`src/rtl/spi_flash_reader_if.sv`:
```
// spi_flash_reader_if
//   Bundles the SPI pins and the read request/response stream of the
//   serial NOR flash reader.
//   master : the reader itself (drives sck/cs_n/mosi and the response stream)
//   slave  : the environment (flash device, requester and consumer)
//   Signals:
//     sck, cs_n, mosi   SPI clock, chip select (active low), master out
//     miso              master in
//     rd_addr, rd_len   start address and word count minus one
//     rd_start          one-cycle read request
//     rd_busy, rd_done  transaction in progress / one-cycle completion pulse
//     rd_data, rd_valid, rd_ready   output word stream with backpressure
interface spi_flash_reader_if #(
    parameter int DATA_WIDTH = 16,
    parameter int ADDR_WIDTH = 24,
    parameter int LEN_WIDTH  = 8
);
    logic                  sck;
    logic                  cs_n;
    logic                  mosi;
    logic                  miso;
    logic [ADDR_WIDTH-1:0] rd_addr;
    logic [LEN_WIDTH-1:0]  rd_len;
    logic                  rd_start;
    logic                  rd_busy;
    logic                  rd_done;
    logic [DATA_WIDTH-1:0] rd_data;
    logic                  rd_valid;
    logic                  rd_ready;

    modport master (
        output sck, cs_n, mosi, rd_busy, rd_done, rd_data, rd_valid,
        input  miso, rd_addr, rd_len, rd_start, rd_ready
    );

    modport slave (
        input  sck, cs_n, mosi, rd_busy, rd_done, rd_data, rd_valid,
        output miso, rd_addr, rd_len, rd_start, rd_ready
    );
endinterface

```
`src/rtl/spi_flash_reader.sv`:
```
// spi_flash_reader
//   SPI mode-0 master issuing the NOR flash READ (0x03) command: 8-bit opcode,
//   ADDR_WIDTH address bits MSB first, then a burst of rd_len+1 DATA_WIDTH-bit
//   words delivered MSB-first on a valid/ready stream. When a finished word
//   cannot be handed to the output register, sck is parked low and the divider
//   frozen, so no bit is lost or duplicated.
//   Ports:
//     clk    system clock
//     rst_n  asynchronous active-low reset
//     bus    spi_flash_reader_if.master (SPI pins + request/response stream)
module spi_flash_reader #(
    parameter int DATA_WIDTH = 16,
    parameter int ADDR_WIDTH = 24,
    parameter int CLK_DIV    = 4,
    parameter int LEN_WIDTH  = 8
) (
    input  logic               clk,
    input  logic               rst_n,
    spi_flash_reader_if.master bus
);
    localparam int TX_W  = 8 + ADDR_WIDTH;
    localparam int MAX_W = (ADDR_WIDTH > DATA_WIDTH) ? ADDR_WIDTH : DATA_WIDTH;
    localparam int BIT_W = $clog2(MAX_W) + 1;
    localparam int DIV_W = $clog2(CLK_DIV);
    localparam int DSL_W = $clog2(2 * CLK_DIV) + 1;
    localparam int WRD_W = LEN_WIDTH + 1;

    localparam logic [7:0]       CMD_READ  = 8'h03;
    localparam logic [DIV_W-1:0] DIV_LAST  = DIV_W'(CLK_DIV - 1);
    localparam logic [BIT_W-1:0] CMD_LAST  = BIT_W'(7);
    localparam logic [BIT_W-1:0] ADDR_LAST = BIT_W'(ADDR_WIDTH - 1);
    localparam logic [BIT_W-1:0] DATA_LAST = BIT_W'(DATA_WIDTH - 1);
    localparam logic [DSL_W-1:0] DSL_LAST  = DSL_W'(2 * CLK_DIV - 1);

    typedef enum logic [2:0] {
        S_IDLE  = 3'd0,
        S_CMD   = 3'd1,
        S_ADDR  = 3'd2,
        S_DATA  = 3'd3,
        S_STALL = 3'd4,
        S_DESEL = 3'd5
    } state_e;

    state_e                state_q, state_d;
    logic                  sck_q, sck_d;
    logic                  cs_n_q, cs_n_d;
    logic                  mosi_q, mosi_d;
    logic                  busy_q, busy_d;
    logic                  done_q, done_d;
    logic                  valid_q, valid_d;
    logic [DATA_WIDTH-1:0] data_q, data_d;
    logic [DIV_W-1:0]      div_q, div_d;
    logic [BIT_W-1:0]      bit_q, bit_d;
    logic [WRD_W-1:0]      word_q, word_d;
    logic [TX_W-1:0]       tx_q, tx_d;
    logic [DATA_WIDTH-1:0] rx_q, rx_d;
    logic [LEN_WIDTH-1:0]  len_q, len_d;
    logic                  pend_q, pend_d;  // rx_q holds a finished word not yet in rd_data
    logic                  last_q, last_d;  // every word of the burst has been shifted in
    logic [DSL_W-1:0]      dsl_q, dsl_d;

    logic div_end_s;
    logic out_free_s;
    logic load_s;

    assign div_end_s  = (div_q == DIV_LAST);
    // The output register can take a word when empty or being drained this cycle.
    assign out_free_s = !valid_q || bus.rd_ready;
    assign load_s     = pend_q && out_free_s;

    // Next-state logic for the FSM, SPI pins, counters and output register.
    always_comb begin
        state_d = state_q;
        sck_d   = sck_q;
        cs_n_d  = cs_n_q;
        mosi_d  = mosi_q;
        busy_d  = busy_q;
        done_d  = done_q;
        valid_d = valid_q;
        data_d  = data_q;
        div_d   = div_q;
        bit_d   = bit_q;
        word_d  = word_q;
        tx_d    = tx_q;
        rx_d    = rx_q;
        len_d   = len_q;
        pend_d  = pend_q;
        last_d  = last_q;
        dsl_d   = dsl_q;

        if (load_s) begin
            data_d  = rx_q;
            valid_d = 1'b1;
            pend_d  = 1'b0;
        end else if (valid_q && bus.rd_ready) begin
            valid_d = 1'b0;
        end else begin
            valid_d = valid_q;
        end

        case (state_q)
            S_IDLE: begin
                sck_d = 1'b0;
                if (done_q) begin
                    // Completion cycle: a request here is deliberately dropped.
                    done_d = 1'b0;
                    busy_d = 1'b0;
                end else if (bus.rd_start) begin
                    tx_d    = {CMD_READ, bus.rd_addr};
                    len_d   = bus.rd_len;
                    cs_n_d  = 1'b0;
                    mosi_d  = CMD_READ[7];
                    busy_d  = 1'b1;
                    div_d   = {DIV_W{1'b0}};
                    bit_d   = {BIT_W{1'b0}};
                    word_d  = {WRD_W{1'b0}};
                    last_d  = 1'b0;
                    state_d = S_CMD;
                end else begin
                    state_d = S_IDLE;
                end
            end

            S_CMD, S_ADDR: begin
                if (div_end_s) begin
                    div_d = {DIV_W{1'b0}};
                    sck_d = !sck_q;
                    if (sck_q) begin
                        // Falling edge: present the next opcode/address bit.
                        tx_d   = {tx_q[TX_W-2:0], 1'b0};
                        mosi_d = tx_q[TX_W-2];
                        if (state_q == S_CMD) begin
                            if (bit_q == CMD_LAST) begin
                                bit_d   = {BIT_W{1'b0}};
                                state_d = S_ADDR;
                            end else begin
                                bit_d = bit_q + BIT_W'(1);
                            end
                        end else if (bit_q == ADDR_LAST) begin
                            bit_d   = {BIT_W{1'b0}};
                            mosi_d  = 1'b0;
                            state_d = S_DATA;
                        end else begin
                            bit_d = bit_q + BIT_W'(1);
                        end
                    end else begin
                        tx_d = tx_q;
                    end
                end else begin
                    div_d = div_q + DIV_W'(1);
                end
            end

            S_DATA: begin
                mosi_d = 1'b0;
                if (div_end_s && !sck_q) begin
                    // A rising edge is due here.
                    if (last_q) begin
                        // Low half after the final bit is complete: release the flash.
                        cs_n_d  = 1'b1;
                        dsl_d   = {DSL_W{1'b0}};
                        state_d = S_DESEL;
                    end else if (pend_q && !out_free_s) begin
                        // Park sck low with the divider frozen at its terminal count.
                        state_d = S_STALL;
                    end else begin
                        sck_d = 1'b1;
                        div_d = {DIV_W{1'b0}};
                        rx_d  = {rx_q[DATA_WIDTH-2:0], bus.miso};
                        if (bit_q == DATA_LAST) begin
                            bit_d  = {BIT_W{1'b0}};
                            pend_d = 1'b1;
                            if (word_q == {1'b0, len_q}) begin
                                last_d = 1'b1;
                            end else begin
                                word_d = word_q + WRD_W'(1);
                            end
                        end else begin
                            bit_d = bit_q + BIT_W'(1);
                        end
                    end
                end else if (div_end_s) begin
                    sck_d = 1'b0;
                    div_d = {DIV_W{1'b0}};
                end else begin
                    div_d = div_q + DIV_W'(1);
                end
            end

            S_STALL: begin
                // The pending word is loaded above as soon as the register frees;
                // the withheld rising edge then fires on the following cycle.
                if (out_free_s) begin
                    state_d = S_DATA;
                end else begin
                    state_d = S_STALL;
                end
            end

            S_DESEL: begin
                sck_d = 1'b0;
                if (dsl_q != DSL_LAST) begin
                    dsl_d = dsl_q + DSL_W'(1);
                end else begin
                    dsl_d = dsl_q;
                end
                if ((dsl_q == DSL_LAST) && !pend_q && (!valid_q || bus.rd_ready)) begin
                    done_d  = 1'b1;
                    state_d = S_IDLE;
                end else begin
                    state_d = S_DESEL;
                end
            end

            default: begin
                sck_d   = 1'b0;
                cs_n_d  = 1'b1;
                state_d = S_IDLE;
            end
        endcase
    end

    // State and output registers, asynchronously cleared.
    always_ff @(posedge clk or negedge rst_n) begin
        if (!rst_n) begin
            state_q <= S_IDLE;
            sck_q   <= 1'b0;
            cs_n_q  <= 1'b1;
            mosi_q  <= 1'b0;
            busy_q  <= 1'b0;
            done_q  <= 1'b0;
            valid_q <= 1'b0;
            data_q  <= {DATA_WIDTH{1'b0}};
            div_q   <= {DIV_W{1'b0}};
            bit_q   <= {BIT_W{1'b0}};
            word_q  <= {WRD_W{1'b0}};
            tx_q    <= {TX_W{1'b0}};
            rx_q    <= {DATA_WIDTH{1'b0}};
            len_q   <= {LEN_WIDTH{1'b0}};
            pend_q  <= 1'b0;
            last_q  <= 1'b0;
            dsl_q   <= {DSL_W{1'b0}};
        end else begin
            state_q <= state_d;
            sck_q   <= sck_d;
            cs_n_q  <= cs_n_d;
            mosi_q  <= mosi_d;
            busy_q  <= busy_d;
            done_q  <= done_d;
            valid_q <= valid_d;
            data_q  <= data_d;
            div_q   <= div_d;
            bit_q   <= bit_d;
            word_q  <= word_d;
            tx_q    <= tx_d;
            rx_q    <= rx_d;
            len_q   <= len_d;
            pend_q  <= pend_d;
            last_q  <= last_d;
            dsl_q   <= dsl_d;
        end
    end

    assign bus.sck      = sck_q;
    assign bus.cs_n     = cs_n_q;
    assign bus.mosi     = mosi_q;
    assign bus.rd_busy  = busy_q;
    assign bus.rd_done  = done_q;
    assign bus.rd_data  = data_q;
    assign bus.rd_valid = valid_q;
endmodule

```
`src/flat_wrapper.sv`:
```
// flat-port wrapper written by rule: the top's interface ports become plain ports
module spi_flash_reader_flat 
#(
    parameter int DATA_WIDTH = 16,
    parameter int ADDR_WIDTH = 24,
    parameter int CLK_DIV    = 4,
    parameter int LEN_WIDTH  = 8
)
  (clk, rst_n, bus_sck, bus_cs_n, bus_mosi, bus_rd_busy, bus_rd_done, bus_rd_data, bus_rd_valid, bus_miso, bus_rd_addr, bus_rd_len, bus_rd_start, bus_rd_ready);
  spi_flash_reader_if #(.DATA_WIDTH(DATA_WIDTH), .ADDR_WIDTH(ADDR_WIDTH), .LEN_WIDTH(LEN_WIDTH)) bus_i ();
  input  logic clk;
  input  logic rst_n;
  output wire logic [$bits(bus_i.sck)-1:0] bus_sck;
  output wire logic [$bits(bus_i.cs_n)-1:0] bus_cs_n;
  output wire logic [$bits(bus_i.mosi)-1:0] bus_mosi;
  output wire logic [$bits(bus_i.rd_busy)-1:0] bus_rd_busy;
  output wire logic [$bits(bus_i.rd_done)-1:0] bus_rd_done;
  output wire logic [$bits(bus_i.rd_data)-1:0] bus_rd_data;
  output wire logic [$bits(bus_i.rd_valid)-1:0] bus_rd_valid;
  input wire logic [$bits(bus_i.miso)-1:0] bus_miso;
  input wire logic [$bits(bus_i.rd_addr)-1:0] bus_rd_addr;
  input wire logic [$bits(bus_i.rd_len)-1:0] bus_rd_len;
  input wire logic [$bits(bus_i.rd_start)-1:0] bus_rd_start;
  input wire logic [$bits(bus_i.rd_ready)-1:0] bus_rd_ready;
  assign bus_sck = bus_i.sck;
  assign bus_cs_n = bus_i.cs_n;
  assign bus_mosi = bus_i.mosi;
  assign bus_rd_busy = bus_i.rd_busy;
  assign bus_rd_done = bus_i.rd_done;
  assign bus_rd_data = bus_i.rd_data;
  assign bus_rd_valid = bus_i.rd_valid;
  assign bus_i.miso = bus_miso;
  assign bus_i.rd_addr = bus_rd_addr;
  assign bus_i.rd_len = bus_rd_len;
  assign bus_i.rd_start = bus_rd_start;
  assign bus_i.rd_ready = bus_rd_ready;
  spi_flash_reader #(.DATA_WIDTH(DATA_WIDTH), .ADDR_WIDTH(ADDR_WIDTH), .CLK_DIV(CLK_DIV), .LEN_WIDTH(LEN_WIDTH)) u_core (.clk(clk), .rst_n(rst_n), .bus(bus_i));
endmodule
```
`config.mk`:
```
export PLATFORM = asap7
export DESIGN_NAME = spi_flash_reader_flat
export DESIGN_NICKNAME = d
export VERILOG_FILES = /design/src/rtl/spi_flash_reader_if.sv /design/src/rtl/spi_flash_reader.sv /design/src/flat_wrapper.sv
export SDC_FILE = /design/constraint.sdc
export NUM_CORES = 1
export LEC_CHECK = 0
export BUFFER_PORTS_ARGS = -buffer_cell BUFx2_ASAP7_75t_R
export CELL_PAD_IN_SITES_DETAIL_PLACEMENT = 0
export CELL_PAD_IN_SITES_GLOBAL_PLACEMENT = 1
export CORE_ASPECT_RATIO = 1.4
export CORE_MARGIN = 1.5
export CORE_UTILIZATION = 44
export CORNER = BC
export DETAILED_ROUTE_END_ITERATION = 8
export GPL_TIMING_DRIVEN = 0
export HOLD_SLACK_MARGIN = 8.0
export PLACE_DENSITY_LB_ADDON = 0.1
export SLEW_MARGIN = 20
export SYNTH_ARGS = -nofsm -noshare
export SYNTH_HDL_FRONTEND = slang
export SYNTH_SLANG_ARGS = --single-unit
```
`constraint.sdc`:
```
# times in ps, capacitances in fF
create_clock -name clk -period 205 [get_ports clk]
set_input_delay 41 -clock clk [delete_from_list [all_inputs] [get_ports clk]]
set_output_delay 41 -clock clk [all_outputs]
set_load 5 [all_outputs]
```
==> results of run 1 <==
through the flow:
step                instances  worst slack [ps]
finish                    887             -11.3
floorplan                 654              1.39
CTS                       883             -10.8
global route              887             -15.2
detailed placement        832             -18.2
global placement          830             -23.7
cell families after synthesis:
| family | count (synthesis) | synth area share, % |
|---|---|---|
| AND/OR/NAND/NOR | 186 | 20.8 |
| AO/OA/AOI/OAI | 167 | 23.8 |
| flip-flops | 103 | 47.0 |
| buffers and inverters | 87 | 6.81 |
| XOR/XNOR | 8 | 1.56 |
| other | 1 | 0.0527 |
sequential cells by signal (all words and copies together) (netlist names), 2 cells and up:
register            flops
u_core.bus.rd_data     16
u_core.len_q            8
u_core.state_q          3
u_core.word_q           9
u_core.bit_q            6
u_core.rx_q            16
u_core.dsl_q            4
u_core.div_q            2
u_core.tx_q            31
worst max-delay path by stage:
stage | cells after the start | start | to | slack [ps]
after floorplan | 6 | u_core.bus.sck | u_core.word_q[1] | 1
after global placement | 1 | rst_n | u_core.bus.cs_n | -24
after detailed placement | 7 | u_core.state_q[1] | u_core.tx_q[15] | -18
after CTS | 8 | u_core.state_q[1] | u_core.tx_q[15] | -11
after global routing | 8 | u_core.state_q[1] | u_core.tx_q[4] | -15
final | 8 | u_core.state_q[1] | u_core.tx_q[18] | -11
routing by layer:
layer / GRT usage [%] / share of wire, % / vias up
M3: 16.7 / 53 / 280
M1: - / - / 2256
M4: 1.39 / 5.3 / 49
M2: 16.8 / 38 / 3337
M7: 0 / 0 / -
M5: 2.29 / 3.2 / 0
M6: 0 / 0 / 0
worst min-delay path, stage by stage:
cell,delay [ps]
BUFx2,10
BUFx2,12
AO21x1,14
synth_stat cells, drive strengths merged, types with 3 or more instances:
cell | instances | area (sq um)
OR2 | 6 | 0.525
OA31 | 4 | 0.875
NOR2 | 21 | 1.84
OR5 | 4 | 0.467
AND4 | 11 | 1.12
OA21 | 36 | 3.67
OAI21 | 10 | 1.17
AO21 | 21 | 1.84
BUF | 37 | 3.44
OR4 | 10 | 1.02
XNOR2 | 7 | 1.12
AND2 | 15 | 1.37
DFFASRHQN | 103 | 39.0
AND3 | 33 | 2.89
OA211 | 31 | 3.62
AND5 | 6 | 0.700
OR3 | 23 | 2.01
INV | 50 | 2.22
AO221 | 4 | 0.583
NAND2 | 54 | 4.72
AO31 | 3 | 0.700
AO22 | 9 | 1.30
AOI21 | 42 | 4.90
layout by cell type, fill, tap and decap left out, types with 3 or more instances in the layout:
cell type,Yosys,routed
AOI21x1,42,42
BUFx2,16,86
AO21x1,21,20
XNOR2x2,7,7
OA211x2,31,31
BUFx3,12,23
OR3x1,23,23
INVx5,0,4
OAI21x1,10,11
BUFx4,0,9
DFFASRHQNx1,103,103
OA31x2,4,4
OR2x2,6,6
OA21x2,36,36
OR5x1,4,4
AND4x1,11,10
AO221x1,4,3
OR4x1,10,10
AND5x1,6,6
BUFx6f,6,15
NAND2x2,0,3
AO31x2,3,3
AND3x1,33,31
BUFx4f,3,7
INVx1,48,47
AND2x2,14,14
NAND2x1,54,51
NOR2x1,21,20
TIEHIx1,1,103
AO22x2,8,8
power breakdown:
part / total [mW] / leakage [nW] / internal, mW / switching [mW]
Clock: 0.465 / 1.51 / 0.183 / 0.282
Sequential: 1.26 / 12.1 / 1.07 / 0.187
Combinational: 2.73 / 39.8 / 1.32 / 1.40
Total: 4.45 / 53.5 / 2.58 / 1.87
final cells by class:
| cell class | instances | share of cell area, % |
|---|---|---|
| sequential | 103 | 38.1 |
| buffer | 35 | 3.61 |
| multi-input combinational | 363 | 38.1 |
| clock buffer | 11 | 1.29 |
| clock inverter | 5 | 0.739 |
| timing repair buffer | 99 | 8.27 |
| inverter | 50 | 2.20 |
| tap | 118 | 3.35 |
| tie | 103 | 4.39 |
what timing repair did:
| action | 4_1_cts | 5_1_grt |
|---|---|---|
| gates cloned | 4 | 0 |
| setup buffers | 18 | 6 |
| hold buffers | 13 | 1 |
| hold endpoints to repair | 29 | 1 |
| gates resized for setup | 20 | 17 |
| pin swaps | 14 | 20 |
| setup endpoints to repair | 52 | 59 |
==> impl_metrics.ini, run 1 <==
[logic_synthesis]
yosysSeqAreaShare_pct = 47.0
netlist_instances = 552
syn_area_sq_um = 83.1
ys_seq_elements = 103
ys.flop_type = DFFASRHQNx1
avgSynthCellArea_sq_um = 0.151
synth_cell_types = 38
synth-async-reset-ratio_pct = 100
yosys_warnings = 1

[final_layout]
drive_above_1_share_pct = 35.9
register_area_sq_um = 39.0
stdcell_area_sq_um = 103
syn_to_final_growth_pct = 23.5
post-route-util_pct = 55.7
layout.nets = 801
multi_input_area_sq_um = 39.0
fill_cells = 981
antenna_cells = 0

[sta]
final.setup.worst_slack_ps = -11.3
fin_crit_sh_pct = 106
finalMaxSlewViolations = 0
fin_crit_ps = 216
setup-violations-final = 31
hold_viol_final = 0
timing.slew.headroom_pct = 78.7
worstMarginPinSlew_ps = 68.0
rsz0062_at_grt = true
holdWs_ps = 11.9
skew_ps = 4.43
finalSetupTns_ps = -247
fmax_mhz = 4620

[drt]
dr.pass1.iters = 4
dr_wl_m3_um = 928
wl_m2_um = 661
drc = 0
wl_m4_um = 92
vias_per_cell = 6.68
vias = 5922
post_drt_wl_per_cell_um = 1.96
wl_mm = 1.74
drtIter0Drc = 167
antenna_left = 0

[hold_path]
min_from = bus_rd_len[5]
hold_end = u_core.len_q[5]
whs_path_depth = 3
min-delay-path-class = primary input to flip-flop

[critical_path]
worst-path-buf-inv = 3
r2r_cells = 8
path_max_fanout = 10
reg2reg_to = u_core.tx_q[18]
worstSetupPathType = flip-flop to flip-flop
crit_family = buffers and inverters
cp_slowest_cell = DFFASRHQNx1
crit_path_end_kind = flip-flop
reg2reg_slack_ps = -11
startpoint_type = flip-flop
worstPathArrival_ps = 254
rr_startpoint = u_core.state_q[1]
crit_top_cell = BUFx6f
required_ps = 243
crit_path_cell_trace = BUFx6f > XOR2x1 > AND2x4 > AOI221x1 > BUFx6f > BUFx6f > OA211x2 > AOI21x1
slowest_delay_ps = 46

[die]
initial_utilization_pct = 45.1
dieArea_sq_um = 281
row_count = 59
die_h_um = 19.3
ios = 59
dieWidth_um = 14.6
core_area_sq_um = 184

[clock_tree]
root_buffer = BUFx4
clkSinkCount = 103
cts_tree = done
clk_latency_ps = 51
cts_max_path_buffers = 2
cts_buffers = 9
clk_pin_slew_ps = 24
htreeDepth = 3

[flow_run]
cap_violations = 0

[status]
outcome = complete, but fails checks
violations = negative setup slack

[placement]
dp_hpwl_mm = 1.26
placed_area_sq_um = 95.9
portBuffers = 58
gp_congestion = 0.525

[power_and_ir_drop]
irDropWorstVdd_mv = 12.8
design_power_total_mw = 4.45
power_leakage_nw = 53.5
p_per_area_nw_per_um2 = 43300

[global_route]
grtUsageTotal_pct = 7.65
grt_max_degree = 49
grt_pass1_vias = 5655
grt_pass1_wl_mm = 2.81
grt_overflow = 0
(Power assumes the default switching activity.)
==> inputs of run 2 (changes only) <==
SETUP_SLACK_MARGIN = 2.0   (was not set)
==> impl_metrics.ini, run 2 (same netlist as run 1, synthesis figures left out) <==
[status]
outcome = complete, but fails checks
violations = negative setup slack

[drt]
dr_wl_m3_um = 936
vias_per_cell = 6.76
vias = 6078
wl_mm = 1.75
drc = 0
antenna_left = 0
post_drt_wl_per_cell_um = 1.95
dr.pass1.iters = 4
wl_m2_um = 653
drtIter0Drc = 163
wl_m4_um = 103

[final_layout]
drive_above_1_share_pct = 37.0
antenna_cells = 0
syn_to_final_growth_pct = 25.1
largest_reg_flops = 31
final_cell_mix = 103 x DFFASRHQNx1, 103 x TIEHIx1, 80 x BUFx2
top_register = u_core.tx_q
layout.nets = 813

[clock_tree]
clk_pin_slew_ps = 23
root_buffer = BUFx4
clk_latency_ps = 51
cts_tree = done
htreeDepth = 3
clkSinkCount = 103
cts_max_path_buffers = 2
cts_buffers = 9

[global_route]
grt_pass1_wl_mm = 2.76
grt_overflow = 0
grt_pass1_vias = 5687
grtUsageTotal_pct = 7.58
grt_max_degree = 51

[critical_path]
reg2reg_to = u_core.tx_q[23]
worstSetupPathType = flip-flop to flip-flop
path_max_fanout = 6
required_ps = 241
slowest_delay_ps = 45
critPathLaunch = u_core.state_q[1]
crit_family = buffers and inverters
r2r_cells = 8
worstPathArrival_ps = 252
crit_top_cell = BUFx6f
endpoint = u_core.tx_q[23]
reg2reg_slack_ps = -11
rr_startpoint = u_core.state_q[1]
crit_path_cell_trace = BUFx6f > XOR2x1 > NAND3x1 > AOI221x1 > BUFx6f > BUFx4f > OA211x2 > AOI21x1
cp_slowest_cell = DFFASRHQNx1
startpoint_type = flip-flop
worst-path-buf-inv = 3
crit_path_end_kind = flip-flop
crit_cells = 8

[sta]
timing.slew.headroom_pct = 78.0
hold_viol_final = 0
setup-violations-final = 32
final.setup.worst_slack_ps = -11.0
fmax_mhz = 4630
worstMarginPinSlew_ps = 70.6
finalMaxSlewViolations = 0
finalSetupTns_ps = -288
skew_ps = 3.73
fin_crit_ps = 216
fin_crit_sh_pct = 105
rsz0062_at_grt = true

[placement]
portBuffers = 58
gp_congestion = 0.510
dp_hpwl_mm = 1.25

[die]
core_area_sq_um = 184
dieWidth_um = 14.6
ios = 59
die_h_um = 19.3
dieArea_sq_um = 281
initial_utilization_pct = 45.1
row_count = 59

[hold_path]
min-delay-path-class = primary input to flip-flop

[power_and_ir_drop]
power_leakage_nw = 55.4
irDropWorstVdd_mv = 12.0
design_power_total_mw = 4.47
p_per_area_nw_per_um2 = 43000

[flow_run]
cap_violations = 0
[run 2: stage by stage]
stage | util (%) | hold slack, ps | worst slack [ps] | cells | instance area [sq um]
after floorplan | - | 15.2 | 2.05 | 654 | 87.6
after global placement | 51.7 | 37.3 | -17.2 | 830 | 95.2
after detailed placement | 52.1 | 37.7 | -17.1 | 832 | 95.9
after CTS | 55.6 | 9.49 | -11.1 | 889 | 102
after global routing | 56.5 | 8.82 | -16.4 | 899 | 104
final | 56.5 | 11.4 | -11.0 | 899 | 104
[run 2: final cells by class]
cell class	instances	area (sq um)
repair buffers	109	9.45
flip-flops and latches	103	39.0
well taps	118	3.44
plain buffers	37	4.05
clock buffers	11	1.27
multi-input cells	363	39.2
inverters	50	2.30
fillers	983	80.1
tie cells	103	4.51
clock inverters	5	0.671
[run 2: tightest hold or removal path, cell delays in order]
cell and delay, ps:
BUFx2 11, AND3x1 11, AO21x1 12
[run 2: worst min-delay path by stage]
stage | start | end | depth (start not counted)
after floorplan | rst_n | u_core.bus.cs_n | 0
after global placement | u_core.tx_q[26] | u_core.tx_q[26] | 1
after detailed placement | u_core.tx_q[27] | u_core.tx_q[27] | 1
after CTS | bus_rd_addr[0] | u_core.tx_q[0] | 3
after global routing | bus_miso | u_core.rx_q[0] | 3
final | bus_rd_addr[0] | u_core.tx_q[0] | 3
[run 2: per-layer routing]
layer	vias to the layer above	share of wire (%)	global-route usage, %
M2	3469	37	16.5
M6	0	0	0
M4	55	5.9	1.51
M3	274	53	16.4
M7	-	0	0
M5	0	3.3	2.31
M1	2280	-	-
[run 2: timing repair]
item	CTS	global route
pin swaps	19	11
setup buffers	23	9
resized for setup	31	18
cloned	6	2
hold buffers	12	0
hold endpoints to repair	19	0
setup endpoints to repair	53	58
[run 2: report_power, final]
part           internal [mW]  total [mW]  switching, mW
clock network          0.168       0.437          0.269
logic                   1.37        2.78           1.41
registers               1.07        1.26          0.189
